===== config.mk =====
export PLATFORM = asap7
export DESIGN_NAME = i2s_stereo_port
export DESIGN_NICKNAME = d
export VERILOG_FILES = /design/src/rtl/i2s_pkg.sv /design/src/rtl/i2s_clkgen.sv /design/src/rtl/i2s_stereo_port.sv
export SDC_FILE = /design/constraint.sdc
export NUM_CORES = 1
export LEC_CHECK = 0
export BUFFER_PORTS_ARGS = -buffer_cell BUFx2_ASAP7_75t_R
export CAP_MARGIN = 20
export CORE_MARGIN = 1.5
export CORE_UTILIZATION = 33
export CORNER = BC
export DETAILED_ROUTE_END_ITERATION = 8
export GPL_TIMING_DRIVEN = 0
export SLEW_MARGIN = 10
export SYNTH_ARGS = -nofsm -noshare
export SYNTH_HDL_FRONTEND = slang
export SYNTH_SLANG_ARGS = --single-unit

===== constraint.sdc =====
# times in ps, capacitances in fF
create_clock -name CLK -period 210 [get_ports CLK]
set_input_delay 21 -clock CLK [delete_from_list [all_inputs] [get_ports CLK]]
set_output_delay 21 -clock CLK [all_outputs]
set_load 2 [all_outputs]

===== src/rtl/i2s_pkg.sv =====
// i2s_pkg: shared constants and helpers for the I2S stereo port.
// Default geometry is 64 BCLK per frame at 12.288 MHz (48 kHz).
package i2s_pkg;

  localparam int DEF_BCLK_DIV = 2;
  localparam int DEF_SLOT_W   = 32;
  localparam int DEF_SAMPLE_W = 24;

  localparam int CH_L = 0;
  localparam int CH_R = 1;

  // Never returns 0 so a counter always has at least one bit.
  function automatic int clog2(input int v);
    int r;
    r = 1;
    while ((1 << r) < v) r++;
    return r;
  endfunction

endpackage


===== src/rtl/i2s_clkgen.sv =====
// i2s_clkgen: BCLK/LRCLK generation from CLK with bit-slot tracking.
// rise_s/fall_s flag the CLK cycle that registers a bclk edge.
module i2s_clkgen
  import i2s_pkg::*;
#(
  parameter  int BCLK_DIV = DEF_BCLK_DIV,
  parameter  int SLOT_W   = DEF_SLOT_W,
  localparam int BW       = clog2(SLOT_W)
) (
  input  logic          CLK,
  input  logic          RST,
  output logic          bclk,
  output logic          lrclk,
  output logic          rise_s,
  output logic          fall_s,
  output logic [BW-1:0] bit_idx
);

  localparam int DW = clog2(BCLK_DIV);
  localparam logic [DW-1:0] DIV_MAX = DW'(BCLK_DIV - 1);
  localparam logic [BW-1:0] IDX_MAX = BW'(SLOT_W - 1);

  logic [DW-1:0] div_cnt;
  logic          wrap;

  assign wrap   = (div_cnt == DIV_MAX);
  assign rise_s = wrap & ~bclk;
  assign fall_s = wrap & bclk;

  always_ff @(posedge CLK) begin
    if (RST) begin
      div_cnt <= '0;
      bclk    <= 1'b0;
      lrclk   <= 1'b0;
      bit_idx <= '0;
    end else begin
      div_cnt <= wrap ? '0 : div_cnt + 1'b1;
      if (wrap) bclk <= ~bclk;
      if (fall_s) begin
        if (bit_idx == IDX_MAX) begin
          bit_idx <= '0;
          lrclk   <= ~lrclk;
        end else begin
          bit_idx <= bit_idx + 1'b1;
        end
      end
    end
  end

endmodule


===== src/rtl/i2s_stereo_port.sv =====
// i2s_stereo_port: I2S master, stereo capture with valid/ready outputs.
// Playback serialiser is built only when I2S_PLAYBACK_EN is defined.
module i2s_stereo_port
  import i2s_pkg::*;
#(
  parameter int BCLK_DIV = DEF_BCLK_DIV,
  parameter int SLOT_W   = DEF_SLOT_W,
  parameter int SAMPLE_W = DEF_SAMPLE_W
) (
  input  logic                CLK,
  input  logic                RST,
  input  logic                rec_data,
  output logic                mclk,
  output logic                muten,
  output logic                bclk,
  output logic                lrclk,
  output logic [SAMPLE_W-1:0] left_data,
  output logic                left_valid,
  input  logic                left_ready,
  output logic [SAMPLE_W-1:0] right_data,
  output logic                right_valid,
  input  logic                right_ready,
  output logic [1:0]          overrun,
  input  logic                overrun_clr,
  input  logic [SAMPLE_W-1:0] play_left_data,
  input  logic [SAMPLE_W-1:0] play_right_data,
  input  logic                play_left_valid,
  input  logic                play_right_valid,
  output logic                play_left_ready,
  output logic                play_right_ready,
  output logic                pbdata,
  output logic                pblrc,
  output logic [1:0]          underrun
);

  localparam int BW = clog2(SLOT_W);
  localparam logic [BW-1:0] IDX_LSB = BW'(SAMPLE_W);

  if (SAMPLE_W > SLOT_W - 1) begin : g_bad_width
    $error("SAMPLE_W must not exceed SLOT_W-1");
  end

  logic          rise_s;
  logic          fall_s;
  logic [BW-1:0] bit_idx;

  i2s_clkgen #(
    .BCLK_DIV (BCLK_DIV),
    .SLOT_W   (SLOT_W)
  ) u_clkgen (
    .CLK     (CLK),
    .RST     (RST),
    .bclk    (bclk),
    .lrclk   (lrclk),
    .rise_s  (rise_s),
    .fall_s  (fall_s),
    .bit_idx (bit_idx)
  );

  assign mclk  = CLK;
  assign muten = 1'b1;
  assign pblrc = lrclk;

  logic [SAMPLE_W-1:0] cap_sh;
  logic                cap_done;
  logic                cap_ch;
  logic [1:0]          vld;
  logic [1:0]          rdy;
  logic [1:0]          load;
  logic [1:0]          xfer;
  logic [1:0]          ovr_set;
  logic [1:0]          ovr;

  assign rdy     = {right_ready, left_ready};
  assign load    = cap_done ? (cap_ch ? 2'b10 : 2'b01) : 2'b00;
  assign xfer    = vld & rdy;
  assign ovr_set = load & vld & ~rdy;

  assign left_valid  = vld[CH_L];
  assign right_valid = vld[CH_R];
  assign overrun     = ovr;

  // Slot bit 0 is the I2S one-bit delay; only 1..SAMPLE_W are data.
  always_ff @(posedge CLK) begin
    if (RST) begin
      cap_sh     <= '0;
      cap_done   <= 1'b0;
      cap_ch     <= 1'b0;
      vld        <= '0;
      ovr        <= '0;
      left_data  <= '0;
      right_data <= '0;
    end else begin
      cap_done <= rise_s && (bit_idx == IDX_LSB);
      cap_ch   <= lrclk;
      if (rise_s && bit_idx != '0 && bit_idx <= IDX_LSB)
        cap_sh <= {cap_sh[SAMPLE_W-2:0], rec_data};
      if (load[CH_L]) left_data  <= cap_sh;
      if (load[CH_R]) right_data <= cap_sh;
      vld <= load | (vld & ~xfer);
      ovr <= (overrun_clr ? 2'b00 : ovr) | ovr_set;
    end
  end

`ifdef I2S_PLAYBACK_EN
  localparam logic [BW-1:0] IDX_END = BW'(SLOT_W - 1);

  logic [SAMPLE_W-1:0] hold_l;
  logic [SAMPLE_W-1:0] hold_r;
  logic [SAMPLE_W-1:0] pb_sh;
  logic [1:0]          hfull;
  logic [1:0]          acc;
  logic [1:0]          mv;
  logic [1:0]          unr;
  logic                pb_q;
  logic                wrap_s;

  assign acc    = {play_right_valid, play_left_valid} & ~hfull;
  assign wrap_s = fall_s && (bit_idx == IDX_END);
  // lrclk is about to toggle, so the incoming slot is ~lrclk.
  assign mv     = wrap_s ? (lrclk ? 2'b01 : 2'b10) : 2'b00;

  assign play_left_ready  = ~hfull[CH_L];
  assign play_right_ready = ~hfull[CH_R];
  assign pbdata           = pb_q;
  assign underrun         = unr;

  always_ff @(posedge CLK) begin
    if (RST) begin
      hold_l <= '0;
      hold_r <= '0;
      pb_sh  <= '0;
      hfull  <= '0;
      unr    <= '0;
      pb_q   <= 1'b0;
    end else begin
      if (acc[CH_L]) hold_l <= play_left_data;
      if (acc[CH_R]) hold_r <= play_right_data;
      hfull <= acc | (hfull & ~mv);
      unr   <= (overrun_clr ? 2'b00 : unr) | (mv & ~hfull);
      if (mv[CH_L])
        pb_sh <= hfull[CH_L] ? hold_l : '0;
      else if (mv[CH_R])
        pb_sh <= hfull[CH_R] ? hold_r : '0;
      else if (fall_s && bit_idx < IDX_LSB)
        pb_sh <= pb_sh << 1;
      if (fall_s)
        pb_q <= (bit_idx < IDX_LSB) && pb_sh[SAMPLE_W-1];
    end
  end
`else
  logic unused_play;

  assign unused_play = ^{play_left_data, play_right_data,
                         play_left_valid, play_right_valid, fall_s};

  assign play_left_ready  = 1'b0;
  assign play_right_ready = 1'b0;
  assign pbdata           = 1'b0;
  assign underrun         = 2'b00;
`endif

endmodule


Word-level counts from Yosys, hierarchy flattened
Cells that the tools add are included.

Register bits after elaboration: 86. Bits of input ports: 56. Output and inout port bits: 62. Logic and storage cells: 38.

$add $sub $neg: 2. Order comparisons: 1. Equal/unequal tests: 2. Mux-type cells: 4. Bitwise gates (word level): 12. Reduce and logical (&&, ||, !) cells: 6.

Operators by type and width (count): $eq 5x5->1 const B (2); $and 2x2->2 (4); $mux 2 (3); $add 5x1->5 const B (1); $le 5x5->1 const B (1); $mux 5 (1); $reduce_bool 5->1 (1); $not 2->2 (2); $or 2x2->2 (2); $logic_and 1x1->1 (3); $and 1x1->1 (2); $not 1->1 (2); $reduce_and 2->1 (1); $reduce_or 2->1 (1); $add 1x1->1 const B (1).

Longest topological paths before layout
Depth after elaboration: 5. Gate-level depth with buffers: 7. Mapped depth without buffers: 4.

By module
A second synthesis with hierarchy kept.

Cells, all modules: 397. Area total of the unflattened synthesis: 53.713 um^2.

By module, submodules not included: i2s_stereo_port (instances 1, cells each 359, area each 48.887 um^2, sequential area each 22.745 um^2); i2s_clkgen (instances 1, cells each 38, area each 4.826 um^2, sequential area each 2.333 um^2).

==> metrics <==
worst-path maximum fanout=10; Mapped Area=51.5 sq um; Cell Pwr Density=20,300 mW/mm^2; Critical Path Start Type=register; leakage=44.7 nW; n_diodes=0; Post CTS Setup Buffer Count=0; simple-gate share of the synthesized area=11.4%; CP cell instances=AND2x4, OR5x1, BUFx6f, NAND2x2, BUFx12f, AOI211x1, BUFx2; Initial Utilization=roughly 34%; Syn Area/Cell=0.131 sq um; initial drt markers=between 60 and 70; gr usage total=5.37%; Post-synth ARST share=0%; worst-margin pin slew=69.4 ps; core area=approximately 150 sq um; via/cell ratio=6.05; post-synthesis compound-gate area fraction=25.7%; synthesis-to-layout area growth=22.4%; Final Instance Area=63.0 sq um; gpl congestion=0.516; RSZ-0062 raised after global routing=no; Final Power=about 1.3 mW; Final Hold Vio Count=0; Unique masters post-synth=30; Slowest-stage cell, CP=DFFHQNx1; final setup violation count=0; post-synth top area share=between 40% and 50%; main combinational cell family by area after synthesis=compound AO/OA/AOI/OAI gates; Slew Viols, Final=0; # DRC=0; die width=15.5 um; fmax=about 5200 MHz; grt M2 use=~12%; Rel. slew slack=roughly 80%; Die ar.=about 240 sq um; vias in the first global route=3,426; Post-Layout Cell Count=roughly 600; Critical Path AT=257 ps; worst setup margin=18.3 ps; Die Ht=15.5 um; CP peak stage delay=51 ps; site row count=45; #FFs+latches synth=86; Clock transition at path regs=20 ps; Clk Latency, worst-skew pair=between 60 and 70 ps; CTS tree=done; largest cells by area after synthesis=DFFHQNx1 (49%), OA211x2 (14%), INVx1 (6.9%); required time worst endpoint=275 ps; I/O pins=118; CTS hold repair buffers=19; post_cts resized=0; placed instance count=547; sequential-to-total area share from yosys stat=48.7%; global-route wire length before repair=~1600 um; Routed Antenna Nets=0; GR Util M4=2.47%; Peak VDD IR=5.24 mV; final wirelength=approximately 1000 um; DR WL/cell=roughly 1.8 um; share of cells above drive strength 1=43.6%; Yosys top cell by area=DFFHQNx1; CP endpoint kind=register; fin nets=546; Post-DP HPWL=764 um; Post-Route Setup TNS=0 ps; busiest grt layer=M2; adder-cell share of the synthesized area=0%; Place WS=about 20 ps; kind of critical path=reg -> reg; skew final=3.20 ps; ys flop type=DFFHQNx1; XOR/XNOR share of the synthesized area=0.623%; worst min-delay path category=in -> reg; Port Buffer Count=61; # Max-Cap Violations=0; final period utilization=between 90% and 100%; M3 GRT Util=9.89%; Crit path max-delay family=simple AND/OR/NAND/NOR gates; status=completed; Final Critical Period=192 ps; Post-DP Area=58.7 sq um; Vias=3,540; Syn Inst Count=392; synth warn=1; crit path buf inv count=3; largest net degree at the start of global routing=16; Detailed Routing Iterations Pass 1=4; total gr overflow=0
## report_power, final
group          switching [mW]  internal [mW]
sequential            0.00564          0.623
clock                   0.246          0.350
combinational          0.0284         0.0252
## registers in the layout, indices dropped and copies added (netlist names)
register          count
u_clkgen.bclk         1
u_clkgen.lrclk        1
right_data           24
u_clkgen.bit_idx      5
cap_sh               24
cap_ch                1
left_data            24
overrun               2
u_clkgen.div_cnt      1
vld                   2
cap_done              1
## cells in the final DEF, fill, tap and decap left out, types with 2 or more instances in the layout
| cell | instances |
|---|---|
| OR5x1 | 2 |
| BUFx24 | 2 |
| DFFHQNx1 | 86 |
| BUFx6f | 5 |
| BUFx12 | 2 |
| OA21x2 | 3 |
| AOI21x1 | 2 |
| AND2x2 | 4 |
| AO21x1 | 39 |
| BUFx4 | 13 |
| NAND2x1 | 28 |
| BUFx2 | 109 |
| OR3x1 | 2 |
| OA211x2 | 63 |
| OAI21x1 | 3 |
| AOI211x1 | 9 |
| OR2x2 | 3 |
| AND3x1 | 14 |
| TIELOx1 | 5 |
| NOR2x1 | 6 |
| INVx1 | 81 |
| INVx6 | 2 |
## synthesized netlist by cell type (2+ instances only)
master,n
AND2x2,4
AND3x1,14
AO21x1,39
AOI211x1,9
AOI21x1,2
BUFx2,29
BUFx6f,5
DFFHQNx1,86
INVx1,81
NAND2x1,28
NOR2x1,6
OA211x2,63
OA21x2,3
OAI21x1,3
OR2x2,3
OR3x1,2
OR5x1,2
## worst reg2reg max path, delay by kind of cell, from the launching register on
family / cells / stage delay, ps
AOI/OAI and AO/OA: 1 / 15
buffers and inverters: 3 / 52
DFF: 1 / 51
and+or+nand+nor: 3 / 74
## routing by layer
metal  routed length (um)  vias up
M1                      -     1467
M2                    445     1877
M3                    468      161
M4                     85       35
M5                     33        0
M6                      0        0
M7                      0        -
## path summary, 6_finish.rpt
path                             from    endpoint  slack (ps)  depth (start not counted)
setup / recovery  u_clkgen.bit_idx[4]  cap_sh[16]          18                          7
hold / removal            overrun_clr  overrun[0]           8                          6
setup reg to reg  u_clkgen.bit_idx[4]  cap_sh[16]          18                          7
hold reg to reg        u_clkgen.lrclk      cap_ch          35                          1
## area by class of cell
type | instances | area [sq um]
inverter | 82 | 3.60
clock buffer | 17 | 2.64
clock inverter | 3 | 0.306
tap | 90 | 2.62
multi-input combinational | 185 | 19.4
timing repair buffer | 79 | 5.76
fill | 784 | 88.6
tie | 6 | 0.262
sequential | 86 | 25.1
buffer | 37 | 3.30
## kinds of logic after synthesis
family	count (synthesis)
AO/OA/AOI/OAI	119
buffers and inverters	119
flip-flops	86
AND/OR/NAND/NOR	64
XOR/XNOR	2
other	2
## through the flow
step	hold WS (ps)	util [%]
global placement	33.0	38.7
detailed placement	33.0	38.7
finish	7.68	41.5
CTS	5.43	41.5
global route	5.77	41.5
floorplan	16.3	-
Power figures use the tool's default switching activity.
